### src/rtl/uart_pkg.sv
// Shared UART receive definitions: frame FSM states and line constants.
package uart_pkg;

  localparam int   UART_DATA_BITS  = 8;
  localparam logic UART_IDLE_LEVEL = 1'b1;

  typedef enum logic [2:0] {
    IDLE  = 3'd0,
    START = 3'd1,
    DATA  = 3'd2,
    STOP  = 3'd3,
    BREAK = 3'd4
  } uartState_e;

endpackage

### src/rtl/uart_rx_word_packer_if.sv
// Word handshake, control pulses and status flags between the packer and its consumer.
interface uart_rx_word_packer_if;

  logic [15:0] word_out;
  logic        word_valid;
  logic        word_ready;
  logic        flush;
  logic        clear_errors;
  logic        half_pending;
  logic        framing_error;
  logic        overrun;

  modport master (
    output word_out, word_valid, half_pending, framing_error, overrun,
    input  word_ready, flush, clear_errors
  );

  modport slave (
    input  word_out, word_valid, half_pending, framing_error, overrun,
    output word_ready, flush, clear_errors
  );

endinterface

### src/rtl/uart_rx_core.sv
// 8N1 receiver: input synchroniser, frame FSM and bit timing; emits one-cycle byte / framing pulses.
module uart_rx_core
  import uart_pkg::*;
#(
  parameter int CLKS_PER_BIT = 16,
  parameter int SYNC_STAGES  = 2
) (
  input  logic                      clock,
  input  logic                      resetn,
  input  logic                      rxd,
  output logic [UART_DATA_BITS-1:0] rx_byte,
  output logic                      rx_byte_valid,
  output logic                      rx_frame_err
);

  localparam int                CNT_W    = $clog2(CLKS_PER_BIT);
  localparam logic [CNT_W-1:0]  CNT_LAST = CNT_W'(CLKS_PER_BIT - 1);
  localparam logic [CNT_W-1:0]  CNT_MID  = CNT_W'(CLKS_PER_BIT / 2 - 1);
  localparam logic [2:0]        BIT_LAST = 3'(UART_DATA_BITS - 1);

  logic [SYNC_STAGES-1:0]    syncChain_r;
  logic                      rxs_s;
  uartState_e                state_r;
  uartState_e                stateNext_s;
  logic [CNT_W-1:0]          cnt_r;
  logic [2:0]                bitIdx_r;
  logic [UART_DATA_BITS-1:0] shift_r;
  logic                      stopSample_s;

  assign rxs_s = syncChain_r[SYNC_STAGES-1];

  always_ff @(posedge clock or negedge resetn) begin
    if (!resetn) begin
      syncChain_r <= {SYNC_STAGES{UART_IDLE_LEVEL}};
    end else begin
      syncChain_r <= {syncChain_r[SYNC_STAGES-2:0], rxd};
    end
  end

  always_ff @(posedge clock or negedge resetn) begin
    if (!resetn) begin
      state_r <= IDLE;
    end else begin
      state_r <= stateNext_s;
    end
  end

  always_comb begin
    stateNext_s = state_r;
    case (state_r)
      IDLE: begin
        if (rxs_s != UART_IDLE_LEVEL) stateNext_s = START;
        else                          stateNext_s = IDLE;
      end
      START: begin
        // A start bit that is high again at its midpoint was only a glitch.
        if (cnt_r == CNT_MID) begin
          if (rxs_s == UART_IDLE_LEVEL) stateNext_s = IDLE;
          else                          stateNext_s = DATA;
        end else begin
          stateNext_s = START;
        end
      end
      DATA: begin
        if ((cnt_r == CNT_LAST) && (bitIdx_r == BIT_LAST)) stateNext_s = STOP;
        else                                               stateNext_s = DATA;
      end
      STOP: begin
        if (cnt_r == CNT_LAST) begin
          if (rxs_s == UART_IDLE_LEVEL) stateNext_s = IDLE;
          else                          stateNext_s = BREAK;
        end else begin
          stateNext_s = STOP;
        end
      end
      BREAK: begin
        if (rxs_s == UART_IDLE_LEVEL) stateNext_s = IDLE;
        else                          stateNext_s = BREAK;
      end
      default: stateNext_s = IDLE;
    endcase
  end

  always_comb begin
    stopSample_s  = (state_r == STOP) && (cnt_r == CNT_LAST);
    rx_byte       = shift_r;
    rx_byte_valid = stopSample_s && (rxs_s == UART_IDLE_LEVEL);
    rx_frame_err  = stopSample_s && (rxs_s != UART_IDLE_LEVEL);
  end

  // After the half-bit START wait, each full-bit count ends at a bit midpoint.
  always_ff @(posedge clock or negedge resetn) begin
    if (!resetn) begin
      cnt_r    <= '0;
      bitIdx_r <= 3'd0;
      shift_r  <= '0;
    end else begin
      case (state_r)
        START: begin
          cnt_r    <= (cnt_r == CNT_MID) ? '0 : cnt_r + CNT_W'(1);
          bitIdx_r <= 3'd0;
        end
        DATA: begin
          if (cnt_r == CNT_LAST) begin
            cnt_r    <= '0;
            shift_r  <= {rxs_s, shift_r[UART_DATA_BITS-1:1]};
            bitIdx_r <= bitIdx_r + 3'd1;
          end else begin
            cnt_r <= cnt_r + CNT_W'(1);
          end
        end
        STOP: begin
          cnt_r <= (cnt_r == CNT_LAST) ? '0 : cnt_r + CNT_W'(1);
        end
        default: begin
          cnt_r    <= '0;
          bitIdx_r <= 3'd0;
        end
      endcase
    end
  end

endmodule

### src/rtl/uart_rx_word_packer.sv
// Packs received byte pairs into 16-bit words {first, second} behind a valid/ready handshake
// with sticky framing and overrun flags.
module uart_rx_word_packer
  import uart_pkg::*;
#(
  parameter int CLKS_PER_BIT = 16,
  parameter int SYNC_STAGES  = 2
) (
  input  logic                         clock,
  input  logic                         resetn,
  input  logic                         fpga_rxd,
  uart_rx_word_packer_if.master        bus
);

  logic [UART_DATA_BITS-1:0] rxByte_s;
  logic                      rxByteValid_s;
  logic                      rxFrameErr_s;

  logic [7:0]  highByte_r, highNext_s;
  logic        halfPending_r, halfNext_s;
  logic [15:0] wordOut_r, wordNext_s;
  logic        wordValid_r, validNext_s;
  logic        framing_r, framingNext_s;
  logic        overrun_r, overrunNext_s;
  logic        complete_s;
  logic        transfer_s;
  logic        overrunEvent_s;
  logic [15:0] newWord_s;

  uart_rx_core #(
    .CLKS_PER_BIT (CLKS_PER_BIT),
    .SYNC_STAGES  (SYNC_STAGES)
  ) u_core (
    .clock         (clock),
    .resetn        (resetn),
    .rxd           (fpga_rxd),
    .rx_byte       (rxByte_s),
    .rx_byte_valid (rxByteValid_s),
    .rx_frame_err  (rxFrameErr_s)
  );

  // A byte acceptance outranks flush; flush only emits into an empty output slot.
  always_comb begin
    transfer_s  = wordValid_r && bus.word_ready;
    highNext_s  = highByte_r;
    halfNext_s  = halfPending_r;
    complete_s  = 1'b0;
    newWord_s   = 16'h0000;
    if (rxByteValid_s) begin
      if (halfPending_r) begin
        complete_s = 1'b1;
        newWord_s  = {highByte_r, rxByte_s};
        halfNext_s = 1'b0;
      end else begin
        highNext_s = rxByte_s;
        halfNext_s = 1'b1;
      end
    end else if (bus.flush && halfPending_r && !wordValid_r) begin
      complete_s = 1'b1;
      newWord_s  = {highByte_r, 8'h00};
      halfNext_s = 1'b0;
    end else begin
      complete_s = 1'b0;
    end
  end

  always_comb begin
    wordNext_s     = wordOut_r;
    validNext_s    = wordValid_r;
    overrunEvent_s = 1'b0;
    if (complete_s) begin
      if (!wordValid_r || transfer_s) begin
        wordNext_s  = newWord_s;
        validNext_s = 1'b1;
      end else begin
        overrunEvent_s = 1'b1;
      end
    end else if (transfer_s) begin
      validNext_s = 1'b0;
    end else begin
      validNext_s = wordValid_r;
    end
    // A fresh error in the clearing cycle keeps its flag set.
    framingNext_s = (framing_r && !bus.clear_errors) || rxFrameErr_s;
    overrunNext_s = (overrun_r && !bus.clear_errors) || overrunEvent_s;
  end

  always_ff @(posedge clock or negedge resetn) begin
    if (!resetn) begin
      highByte_r    <= 8'h00;
      halfPending_r <= 1'b0;
      wordOut_r     <= 16'h0000;
      wordValid_r   <= 1'b0;
      framing_r     <= 1'b0;
      overrun_r     <= 1'b0;
    end else begin
      highByte_r    <= highNext_s;
      halfPending_r <= halfNext_s;
      wordOut_r     <= wordNext_s;
      wordValid_r   <= validNext_s;
      framing_r     <= framingNext_s;
      overrun_r     <= overrunNext_s;
    end
  end

  assign bus.word_out      = wordOut_r;
  assign bus.word_valid    = wordValid_r;
  assign bus.half_pending  = halfPending_r;
  assign bus.framing_error = framing_r;
  assign bus.overrun       = overrun_r;

endmodule

### src/flat_wrapper.sv
// flat-port wrapper written by rule: the top's interface ports become plain ports
module uart_rx_word_packer_flat import uart_pkg::*;
#(
  parameter int CLKS_PER_BIT = 16,
  parameter int SYNC_STAGES  = 2
)
  (clock, resetn, fpga_rxd, bus_word_out, bus_word_valid, bus_half_pending, bus_framing_error, bus_overrun, bus_word_ready, bus_flush, bus_clear_errors);
  uart_rx_word_packer_if bus_i ();
  input  logic clock;
  input  logic resetn;
  input  logic fpga_rxd;
  output wire logic [$bits(bus_i.word_out)-1:0] bus_word_out;
  output wire logic [$bits(bus_i.word_valid)-1:0] bus_word_valid;
  output wire logic [$bits(bus_i.half_pending)-1:0] bus_half_pending;
  output wire logic [$bits(bus_i.framing_error)-1:0] bus_framing_error;
  output wire logic [$bits(bus_i.overrun)-1:0] bus_overrun;
  input wire logic [$bits(bus_i.word_ready)-1:0] bus_word_ready;
  input wire logic [$bits(bus_i.flush)-1:0] bus_flush;
  input wire logic [$bits(bus_i.clear_errors)-1:0] bus_clear_errors;
  assign bus_word_out = bus_i.word_out;
  assign bus_word_valid = bus_i.word_valid;
  assign bus_half_pending = bus_i.half_pending;
  assign bus_framing_error = bus_i.framing_error;
  assign bus_overrun = bus_i.overrun;
  assign bus_i.word_ready = bus_word_ready;
  assign bus_i.flush = bus_flush;
  assign bus_i.clear_errors = bus_clear_errors;
  uart_rx_word_packer #(.CLKS_PER_BIT(CLKS_PER_BIT), .SYNC_STAGES(SYNC_STAGES)) u_core (.clock(clock), .resetn(resetn), .fpga_rxd(fpga_rxd), .bus(bus_i));
endmodule
### config.mk
export PLATFORM = ihp-sg13g2
export DESIGN_NAME = uart_rx_word_packer_flat
export DESIGN_NICKNAME = d
export VERILOG_FILES = /design/src/rtl/uart_pkg.sv /design/src/rtl/uart_rx_word_packer_if.sv /design/src/rtl/uart_rx_core.sv /design/src/rtl/uart_rx_word_packer.sv /design/src/flat_wrapper.sv
export SDC_FILE = /design/constraint.sdc
export NUM_CORES = 1
export LEC_CHECK = 0
export BUFFER_PORTS_ARGS = -buffer_cell sg13g2_buf_4
export CAP_MARGIN = 20
export CORE_UTILIZATION = 56
export DETAILED_ROUTE_END_ITERATION = 12
export PLACE_DENSITY_LB_ADDON = 0.1
export SYNTH_ARGS = -nofsm -noshare
export SYNTH_HDL_FRONTEND = slang
export SYNTH_SLANG_ARGS = --single-unit
export TNS_END_PERCENT = 5
### constraint.sdc
create_clock -name clock -period 1.5 [get_ports clock]
set_input_delay 0.15 -clock clock [delete_from_list [all_inputs] [get_ports clock]]
set_output_delay 0.15 -clock clock [all_outputs]
set_load 0.01 [all_outputs]
After elaboration in Yosys (flattened, before gate mapping). Cells that the tools add are included.

Reductions and logical operators: 23. Divide/modulo/power cells: 0. Bitwise logic cells: 3. Shift operators: 0. $lt $le $gt $ge: 0. $mul: 0. Add/subtract/negate cells: 2. Equal/unequal tests: 9. Multiplexer cells: 26.

Operators with widths (count): $mux 16 (3); $pmux 3 s5 (1); $mux 1 (13); $mux 3 (4); $reduce_and 2->1 (5); $logic_and 1x1->1 (9); $mux 4 (2); $pmux 4 s2 (1); $eq 3x2->1 const B (2); $eq 3x3->1 const B (2); $pmux 3 s2 (1); $add 4x1->4 const B (1); $eq 4x3->1 const B (1); $eq 4x4->1 const B (1); $ne 2x2->1 const B (2); $reduce_bool 2->1 (2); $add 3x1->3 const B (1); $eq 3x1->1 const B (1); $logic_not 3->1 (1); $logic_or 1x1->1 (3); $not 1->1 (3); $logic_not 1->1 (2); $mux 2 (1); $reduce_or 2->1 (1).

Bits of input ports: 6. Memories: 0. Latch bits: 0. Logic and storage cells: 74. Register bits after elaboration: 48. ROM bits: 0. Output and inout bits: 20. RAM bits: 0.

Depth between registers and ports, before layout. Gate-level depths: netlist of run 1.

Word-level depth: 6. Mapped depth: 6.

By module. Synthesis of run 1 repeated with hierarchy kept, for this count alone.

Cells, all modules: 164. Area total of the unflattened synthesis: 3744.8 um^2.

By module, submodules not included: uart_rx_word_packer (area an instance 2162.7 um^2, seq. area each 1371.7 um^2, cells an instance 85, instances 1); uart_rx_core (area an instance 1582.1 um^2, seq. area each 979.8 um^2, cells an instance 79, instances 1).

Least setup slack after synthesis of run 1. Ideal clock, no wire load.

Path kind: flip-flop to flip-flop. Start point: register u_core.u_core.cnt_r[3]. End point: register u_core.wordOut_r[13] (netlist: u_core.bus.word_out[13]). Path buffers: 2. Setup time: 122 ps. Arrival: 1114 ps. Path slack: 264 ps. Clock period less this slack: 1236 ps. Stages on the path, launching flop included: 7. Path through: dfrbpq_1 nand4_1 buf_4 or4_2 a21oi_2 buf_8 mux2_1.

Word-level cells in the longest chain between the ends: 5. Elaborated cells between the ends (all ways): 6. Classes of those cells: eq/ne: 1; mux: 2; reduce/logical: 3.

RTL lines: start, declared (line uart_rx_core.sv:25) `logic [CNT_W-1:0] cnt_r;`; start signal, assigned (line uart_rx_core.sv:100) `cnt_r <= (cnt_r == CNT_MID) ? '0 : cnt_r + CNT_W'(1);`; start signal, assigned (line uart_rx_core.sv:109) `cnt_r <= cnt_r + CNT_W'(1);`; start signal, assigned (line uart_rx_core.sv:113) `cnt_r <= (cnt_r == CNT_LAST) ? '0 : cnt_r + CNT_W'(1);`; $eq 4x4->1 * (line uart_rx_core.sv:85) `stopSample_s = (state_r == STOP) && (cnt_r == CNT_LAST);`; $logic_and 1x1->1 * (line uart_rx_core.sv:85); $logic_and 1x1->1 * (line uart_rx_core.sv:87) `rx_byte_valid = stopSample_s && (rxs_s == UART_IDLE_LEVEL);`; $mux 1 (line uart_rx_word_packer.sv:49) `if (rxByteValid_s) begin`; $reduce_and 2->1 (no line); end signal, assigned (line uart_rx_word_packer.sv:99) `wordOut_r <= wordNext_s;`; end, declared (line uart_rx_word_packer.sv:21) `logic [15:0] wordOut_r, wordNext_s;`.

Every way passes the cells marked *; elsewhere a longest branch is shown, timed or not. A chain may end at the register's enable or synchronous reset.

Worst setup path after layout of run 1.
Start point: register u_core.u_core.state_r[2]. End point: register u_core.wordOut_r[10] (netlist: u_core.bus.word_out[10]).

Word-level cells in the longest chain between the ends: 5. Elaborated cells between the ends (all ways): 6. Classes of those cells: eq/ne: 1; mux: 2; reduce/logical: 3.

RTL lines: start, declared (line uart_rx_core.sv:23) `uartState_e state_r;`; start signal, assigned (line uart_rx_core.sv:44) `state_r <= stateNext_s;`; $eq 3x2->1 * (line uart_rx_core.sv:85); $logic_and 1x1->1 * (line uart_rx_core.sv:85); $logic_and 1x1->1 * (line uart_rx_core.sv:87); $mux 1 (line uart_rx_word_packer.sv:49); $reduce_and 2->1 (no line).

Marks and branches as above.

==> impl_metrics.ini, run 1 <==
[clock_tree]
clk_pin_slew_worst_paths_ns = 0.04
root_buffer = buf_4
cts_setup_buffers = 0
holdBufCountCts = 0
cts_tree = done
cts_htree_levels = 3
clock_path_buffers = 2
ctsResizeCount = 0
clock_latency_ns = 0.22
cts_buffers = 9
clock_sinks = 48

[routing]
wire_per_inst_um = 25.32
drc = 0
totalWireLength_um = 5216
dr_total_vias = 1279
drt_first_iter_violations = 56
first_pass_iters = 4
detail-route-antenna-nets = 0
via_per_inst = 6.209

[timing]
period_share_pct = 89.99
slew_violations = 0
finalSetupViolCount = 0
relSlewSlack_pct = 86.60
clock_skew_ns = 0.006152
rsz0062_at_grt = false
fmax_ghz = 0.7408
setup_tns_ns = 0
hold_viol = 0
finalCriticalPeriod_ns = 1.350
drv_fanout = 0
tightest_slew_ns = 0.3361

[floorplan]
dieArea_um2 = 13340
fp-row-count = 20
well_tap_count = 0
start_util_pct = 59.85
floorplan.die.width_um = 115.5
fp.dieH_um = 115.5
coreArea_um2 = 6060
io_pins = 26

[yosys]
yosysWarnings = 1
synth_xor_area_share_pct = 2.401
ys_seq_elements = 48
synth_nets = 167
syn_area_um2 = 3627
synth-compound-area-share_pct = 5.853
ys_types = 27
synthCells = 161
synthMuxAreaShare_pct = 11.81
avgSynthCellArea_um2 = 22.53
synthSimpleGateAreaFrac_pct = 11.56
synth_comb_area_leader = multiplexers
yosysSeqAreaShare_pct = 64.83

[placement]
io_buffers = 25
gp_congestion = 0.5078
dp_hpwl_um = 4031
place_area_um2 = 4053

[pwr]
leakagePower_nw = 143.7
cellPowerDensity_nw_per_um2 = 685.5
ir_drop_v = 0.007154

[min_path]
hp-start = fpga_rxd
hold_path_class = input port to flop
worstHoldEndpoint = u_core.u_core.syncChain_r[0]$_DFF_PN1_
hold_depth = 2

[global_routing]
grt_antenna_before_repair = 0
grt_pass1_vias = 1404
grt_max_degree = 9
grt-busiest-layer = Metal2
grt_pass1_wl_um = 8589
grt_use_metal4_pct = 0
metal3_usage_pct = 9.720
overflow = 0
track_usage_pct = 5.681
use_metal2_pct = 13.45

[run]
max_cap_violations = 0

[critical_path]
crit_arrival_ns = 1.45
r2r_slack_ns = 0.15
start_kind = flop
worst_r2r_endpoint = u_core.bus.word_out[10]$_DFFE_PN0P_
r2r-start = u_core.u_core.state_r[2]$_DFF_PN0_
path_class = flop to flop
worst-path-max-fanout = 8
cp_data_required_time_ns = 1.60
crit_start = u_core.u_core.state_r[2]$_DFF_PN0_
ff2ff_path_depth = 5
end_kind = flop

[final_layout]
multi_input_area_um2 = 1147
drive_gt1_share_pct = 23.79
antenna_cells = 0
n_fill_cell = 271
seq_area_um2 = 2351
final_common_cell = dfrbpq_1
nNetsFinal = 214
syn_to_final_growth_pct = 15.36
layout_common_cells = dfrbpq_1 (48), buf_4 (34), mux2_1 (17)
stdcell_area_um2 = 4184

[outcome]
outcome = finished clean
==> state kept, by name, summed over array words and instances, names as in the netlist <==
name                       count
u_core.bus.word_out           16
u_core.highByte_r              8
u_core.u_core.rx_byte          8
u_core.u_core.cnt_r            4
u_core.u_core.bitIdx_r         3
u_core.u_core.state_r          3
u_core.u_core.syncChain_r      2
u_core.bus.framing_error       1
u_core.bus.half_pending        1
u_core.bus.overrun             1
u_core.bus.word_valid          1
==> worst max-delay path by stage <==
stage / slack, ns / endpoint
2_1_floorplan: 0.26 / u_core.bus.word_out[13]$_DFFE_PN0P_
3_3_place_gp: 0.19 / u_core.bus.word_out[11]$_DFFE_PN0P_
3_5_place_dp: 0.15 / u_core.bus.word_out[10]$_DFFE_PN0P_
4_1_cts: 0.14 / u_core.bus.word_out[10]$_DFFE_PN0P_
5_1_grt: 0.03 / u_core.bus.word_out[3]$_DFFE_PN0P_
6_report: 0.15 / u_core.bus.word_out[10]$_DFFE_PN0P_
==> metrics by stage <==
stage	setup WS (ns)	instances	hold WS [ns]	util, %	total power [mW]
floorplan	0.2638	161	0.1836	-	2.243
global placement	0.1939	197	0.1855	66.89	2.404
detailed placement	0.1505	197	0.1898	66.89	2.424
CTS	0.1371	206	0.03567	69.04	2.891
global route	0.03184	206	0.02718	69.04	2.985
finish	0.1502	206	0.04557	69.04	2.868
==> report_power, final <==
| part | internal (mW) | total [mW] | switching (mW) |
|---|---|---|---|
| Combinational | 0.193 | 0.370 | 0.178 |
| Clock | 0.220 | 0.469 | 0.249 |
| Sequential | 1.93 | 2.03 | 0.0965 |
==> final cells by class <==
| class | count | area share, % |
|---|---|---|
| clock buffer | 9 | 3.122 |
| inverter | 14 | 1.821 |
| multi-input combinational | 95 | 27.41 |
| sequential | 48 | 56.20 |
| timing repair buffer | 40 | 11.45 |
==> kinds of logic (layout without fill, tap and decap cells) <==
| kind of cell | after synthesis | count (layout) |
|---|---|---|
| DFF | 48 | 48 |
| and+or+nand+nor | 45 | 45 |
| muxes | 23 | 23 |
| AOI/OAI and AO/OA | 21 | 21 |
| buffers and inverters | 18 | 63 |
| xor gates and xnor gates | 6 | 6 |
==> metal layers <==
layer | vias up | wire, µm
Metal4 | 0 | 75
Metal1 | 681 | -
Metal3 | 19 | 2482
Metal2 | 579 | 2657
Metal5 | - | 0
==> synth_stat cells <==
cell      number  area [µm²]
nand2b_1       3       27.22
nand3_1       10       90.72
nor2_2         1       10.89
nand2b_2       1       14.52
a21o_1         3       38.10
a21oi_1        4       36.29
nor4_2         1       21.77
a21oi_2        1       14.52
and2_1         3       27.22
inv_1         14       76.20
mux2_1        17       308.4
nand4_1        2       21.77
or4_2          1       16.33
and3_1         1       12.70
nor3_1         7       63.50
nor2b_1        2       18.14
buf_4          1       14.52
nor2_1         9       65.32
mux2_2         6       119.8
a221oi_1       1       14.52
nand2_1        4       29.03
buf_1          2       14.52
xor2_1         2       29.03
o21ai_1       12       108.9
dfrbpq_1      48        2351
buf_8          1       23.59
xnor2_1        4       58.06
==> critical path, cell delays in order (launching register included) <==
cell and delay, ns:
dfrbpq_1 0.24, nand2b_2 0.19, or4_2 0.28, a21oi_2 0.14
buf_2 0.18, mux2_2 0.20
Note: power is estimated with default switching activity, not from simulation.
==> inputs of run 2 (changes only) <==
--- a/config.mk
+++ b/config.mk
@@ -7,7 +7,7 @@
 export LEC_CHECK = 0
 export BUFFER_PORTS_ARGS = -buffer_cell sg13g2_buf_4
 export CAP_MARGIN = 20
-export CORE_UTILIZATION = 56
+export CORE_UTILIZATION = 51
 export DETAILED_ROUTE_END_ITERATION = 12
 export PLACE_DENSITY_LB_ADDON = 0.1
 export SYNTH_ARGS = -nofsm -noshare
==> constraint.sdc (replaced) <==
create_clock -name clock -period 1.1 [get_ports clock]
set_input_delay 0.11 -clock clock [delete_from_list [all_inputs] [get_ports clock]]
set_output_delay 0.11 -clock clock [all_outputs]
set_load 0.01 [all_outputs]
==> run 2 against run 1 <==
Against the previous run:
- clock-buffer cell count unchanged
- flip-flop and latch count unchanged
- critical path depth increased by 1
- final cell count increased by 8.3%
- worst hold slack got worse by 0.0013 ns
- sequential power increased by 33%
- power increased by 40%
- non-clock buffer count increased by 17
- fmax increased by 24%
- largest power group unchanged
==> impl_metrics.ini, run 2 (synthesized netlist as in run 1, its figures left out) <==
[outcome]
outcome = finished clean

[timing]
tightest_slew_ns = 0.2237
drv_fanout = 0
hold_viol = 0
finalSetupViolCount = 0
period_share_pct = 99.04
finalCriticalPeriod_ns = 1.089
relSlewSlack_pct = 91.08
setup_tns_ns = 0
slew_violations = 0
clock_skew_ns = 0.003679
fmax_ghz = 0.9179
rsz0062_at_grt = true

[run]
max_cap_violations = 0

[pwr]
leakagePower_nw = 175.0
internal_power_mw = 3.253
ir_drop_v = 0.005992
p_comb_share_pct = 15.9
clkPwrFrac_pct = 16.3
p_switching_mw = 0.7515
swShare_pct = 18.77
seqPwrFrac_pct = 67.8
cellPowerDensity_nw_per_um2 = 912.0

[global_routing]
grt_pass1_vias = 1441
use_metal2_pct = 16.25
grt_pass1_wl_um = 9136
overflow = 0
grt_use_metal4_pct = 0
grt_antenna_before_repair = 0
grt-busiest-layer = Metal2
track_usage_pct = 5.955
grt_max_degree = 9
metal3_usage_pct = 8.513

[clock_tree]
clock_path_buffers = 2
cts_buffers = 9
cts_htree_levels = 3
clock_latency_ns = 0.23
clock_sinks = 48
clk_pin_slew_worst_paths_ns = 0.05
root_buffer = buf_4
cts_tree = done

[placement]
gp_congestion = 0.4635
io_buffers = 25
place_area_um2 = 4222
dp_hpwl_um = 4247

[final_layout]
seq_area_um2 = 2353
stdcell_area_um2 = 4391
antenna_cells = 0
final_common_cell = dfrbpq_1
n_fill_cell = 303
nNetsFinal = 231
drive_gt1_share_pct = 26.01
layout_common_cells = dfrbpq_1 (47), buf_4 (34), buf_1 (19)
largest_reg_flops = 16
syn_to_final_growth_pct = 21.06
multi_input_area_um2 = 1147

[floorplan]
start_util_pct = 54.39
dieArea_um2 = 14240
fp.dieH_um = 119.3
io_pins = 26
floorplan.die.width_um = 119.3
well_tap_count = 0
coreArea_um2 = 6668
fp-row-count = 21

[routing]
drc = 0
via_per_inst = 6.045
dr_total_vias = 1348
first_pass_iters = 4
totalWireLength_um = 5566
wire_per_inst_um = 24.96
detail-route-antenna-nets = 0
drt_first_iter_violations = 90

[critical_path]
cp_data_required_time_ns = 1.21
end_kind = flop
path_class = flop to flop
start_kind = flop
crit_arrival_ns = 1.20
worst-path-max-fanout = 8

[min_path]
hold_path_class = input port to flop
run 2: cell count changes in the layout (fill, tap and decap cells not counted), sizes merged:
cell	before	now
dlygate4sd3	0	1
buf	49	65
run 2: path summary, 6_finish.rpt:
check | from | to | slack, ns | cells after the start
setup / recovery | u_core.u_core.cnt_r[3]$_DFF_PN0_ | u_core.bus.word_out[1]$_DFFE_PN0P_ | 0.01 | 6
hold / removal | bus_clear_errors | u_core.bus.overrun$_DFF_PN0_ | 0.04 | 2
setup reg to reg | u_core.u_core.cnt_r[3]$_DFF_PN0_ | u_core.bus.word_out[1]$_DFFE_PN0P_ | 0.01 | 6
hold reg to reg | u_core.u_core.syncChain_r[0]$_DFF_PN1_ | u_core.u_core.syncChain_r[1]$_DFF_PN1_ | 0.20 | 0
max in group asynchronous | resetn | u_core.bus.word_out[2]$_DFFE_PN0P_ | 0.66 | 3
min in group asynchronous | resetn | u_core.u_core.rx_byte[3]$_DFFE_PN0P_ | 0.09 | 1
run 2: critical path, cell delays in order (launching register included):
cell	delay [ns]
dfrbpq_2	0.19
nand4_1	0.14
or4_2	0.26
a21oi_2	0.10
buf_8	0.11
buf_1	0.10
o21ai_1	0.07
run 2: cell type report:
class	count	share of cell area [%]
sequential	48	53.60
inverter	14	1.736
multi-input combinational	95	26.12
clock buffer	9	2.975
timing repair buffer	57	15.58
run 2: timing repair:
action,in CTS,in global routing
endpoints found under the hold margin,1,0
setup endpoints to repair,1,28
setup buffers,0,2
resized for setup,0,4
pin swaps,0,3
hold buffers,1,0
run 2: stage by stage:
step | setup slack (ns) | util, % | cells | hold WS [ns] | power, mW
3_5_place_dp | 0.01247 | 63.32 | 211 | 0.1879 | 3.372
5_1_grt | -0.05000 | 65.85 | 223 | 0.01220 | 4.185
2_1_floorplan | -0.1293 | - | 161 | 0.1608 | 3.058
3_3_place_gp | 0.05092 | 63.32 | 211 | 0.1865 | 3.335
4_1_cts | -0.0003211 | 65.52 | 221 | 0.03454 | 4.023
6_report | 0.01054 | 65.85 | 223 | 0.04427 | 4.005
run 2: power groups by stage:
stage	combinational (mW)	clock [mW]	sequential, mW
after floorplan	0.283	0	2.78
after global placement	0.601	0	2.73
after detailed placement	0.629	0	2.74
after CTS	0.635	0.675	2.71
after global routing	0.713	0.742	2.73
final	0.637	0.653	2.71
run 2: metal layers:
metal,part of all wire [%],vias to the layer above,wire length [µm]
Metal5,0,-,0
Metal4,0.93,0,52
Metal3,39,10,2146
Metal2,60,621,3367
Metal1,-,717,-
==> inputs of run 3 (changes only) <==
--- a/config.mk
+++ b/config.mk
@@ -7,9 +7,9 @@
 export LEC_CHECK = 0
 export BUFFER_PORTS_ARGS = -buffer_cell sg13g2_buf_4
 export CAP_MARGIN = 20
-export CORE_UTILIZATION = 51
+export CORE_UTILIZATION = 50
 export DETAILED_ROUTE_END_ITERATION = 12
-export PLACE_DENSITY_LB_ADDON = 0.1
+export PLACE_DENSITY = 0.82
 export SYNTH_ARGS = -nofsm -noshare
 export SYNTH_HDL_FRONTEND = slang
 export SYNTH_SLANG_ARGS = --single-unit
==> run 3 against run 2 <==
Against the previous run:
- the flow now finishes with violations (setup timing)
- non-clock buffer count down 2
- register-to-register slack worse by 0.02 ns
- global-route usage down 0.064 points
- routed wire length up 1.6%
- sequential power about the same
- clock-buffer cell count unchanged
- via count down 1.9%
- final cell count down 0.90%
- utilization down 3.4 points
- setup slack worse by 0.019 ns
- power up 0.40%
- worst hold slack better by 0.0035 ns
- largest cell class unchanged
==> impl_metrics.ini, run 3 (synthesized netlist as in run 1, its figures left out) <==
[clock_tree]
clk_pin_slew_worst_paths_ns = 0.04
root_buffer = buf_4
clock_path_buffers = 2
cts_buffers = 9
clock_latency_ns = 0.23
cts_htree_levels = 3
clock_sinks = 48
cts_tree = done

[timing]
hold_slack_ns = 0.04779
clock_skew_ns = 0.003644
finalSetupViolCount = 6
relSlewSlack_pct = 87.03
rsz0062_at_grt = true
period_share_pct = 100.7
finalCriticalPeriod_ns = 1.108
setup_ws_ns = -0.008075
tightest_slew_ns = 0.3253
fmax_ghz = 0.9025
drv_fanout = 0
slew_violations = 0
hold_viol = 0

[global_routing]
track_usage_pct = 5.891
grt_pass1_wl_um = 9028
grt_pass1_vias = 1367
grt_max_degree = 9
grt_antenna_before_repair = 0
overflow = 0

[routing]
detail-route-antenna-nets = 0
drt_first_iter_violations = 88
wire_per_inst_um = 25.59
totalWireLength_um = 5656
drc = 0
dr_total_vias = 1322
first_pass_iters = 4
via_per_inst = 5.982

[final_layout]
syn_to_final_growth_pct = 20.96
final_common_cell = dfrbpq_1
layout_common_cells = dfrbpq_1 (47), buf_4 (35), buf_1 (18)
n_fill_cell = 333
largest_reg_flops = 16
drive_gt1_share_pct = 26.24
stdcell_area_um2 = 4387
fin_util_pct = 62.45
antenna_cells = 0
nNetsFinal = 229

[pwr]
leakagePower_nw = 196.3
cellPowerDensity_nw_per_um2 = 916.5
ir_drop_v = 0.006177

[run]
max_cap_violations = 0

[critical_path]
path_class = flop to flop
worst-path-max-fanout = 8
r2r_slack_ns = -0.008
start_kind = flop
end_kind = flop
crit_arrival_ns = 1.22
cp_data_required_time_ns = 1.21

[placement]
place_area_um2 = 4186
dp_hpwl_um = 4369
gp_congestion = 0.4637
pre_cts_slack_ns = 0.01854
io_buffers = 25

[floorplan]
fp.dieH_um = 120.2
coreArea_um2 = 7025
io_pins = 26
floorplan.die.width_um = 120.2
well_tap_count = 0
start_util_pct = 51.63
fp-row-count = 22
dieArea_um2 = 14440

[outcome]
outcome = finished with violations
violations = setup timing

[min_path]
hold_path_class = input port to flop
## run 3: metal layers
metal | wire length [µm] | vias to the layer above | part of all wire, % | GRT usage (%)
Metal4 | 50 | 0 | 0.88 | 0
Metal5 | 0 | - | 0 | 0
Metal3 | 2105 | 14 | 37 | 7.521
Metal2 | 3500 | 594 | 62 | 17.25
Metal1 | - | 714 | - | -
## run 3: per-stage QoR
stage	std cells	total power [mW]	TNS (ns)
final	221	4.021	-0.02819
after global routing	221	4.181	-0.7696
after CTS	219	4.032	0
after detailed placement	209	3.383	0
after global placement	209	3.330	0
after floorplan	161	3.058	-1.165
## run 3: worst paths after layout
path / startpoint / endpoint / depth (start not counted)
hold / removal: bus_clear_errors / u_core.bus.overrun$_DFF_PN0_ / 2
setup reg to reg: u_core.u_core.cnt_r[3]$_DFF_PN0_ / u_core.bus.word_out[11]$_DFFE_PN0P_ / 5
min in group asynchronous: resetn / u_core.u_core.syncChain_r[0]$_DFF_PN1_ / 1
max in group asynchronous: resetn / u_core.bus.word_out[5]$_DFFE_PN0P_ / 3
setup / recovery: u_core.u_core.cnt_r[3]$_DFF_PN0_ / u_core.bus.word_out[11]$_DFFE_PN0P_ / 5
hold reg to reg: u_core.u_core.syncChain_r[0]$_DFF_PN1_ / u_core.u_core.syncChain_r[1]$_DFF_PN1_ / 0
## run 3: timing repair
| item | in CTS | in global routing |
|---|---|---|
| hold buffers | 1 | 0 |
| setup buffers | 0 | 2 |
| endpoints found under the hold margin | 1 | 0 |
| pin swaps | 0 | 3 |
| gates cloned | 0 | 0 |
| gates resized for setup | 1 | 6 |
| endpoints found under the setup margin | 1 | 18 |
## run 3: critical path: stages (launching register included)
cell,delay [ns]
dfrbpq_2,0.20
nand4_1,0.13
or4_2,0.27
a21oi_2,0.10
buf_8,0.11
mux2_2,0.17
## run 3: final cells by class
class,count,area [µm²],share of cell area [%]
Clock buffer,9,130.6,2.978
Multi-Input combinational cell,95,1154,26.30
Inverter,14,76.20,1.737
Timing Repair Buffer,55,673.1,15.34
Sequential cell,48,2353,53.64
## run 3: report_power, final
part           total, mW  internal, mW  switching, mW
sequential          2.72          2.64         0.0840
clock              0.646         0.300          0.346
combinational      0.653         0.319          0.334
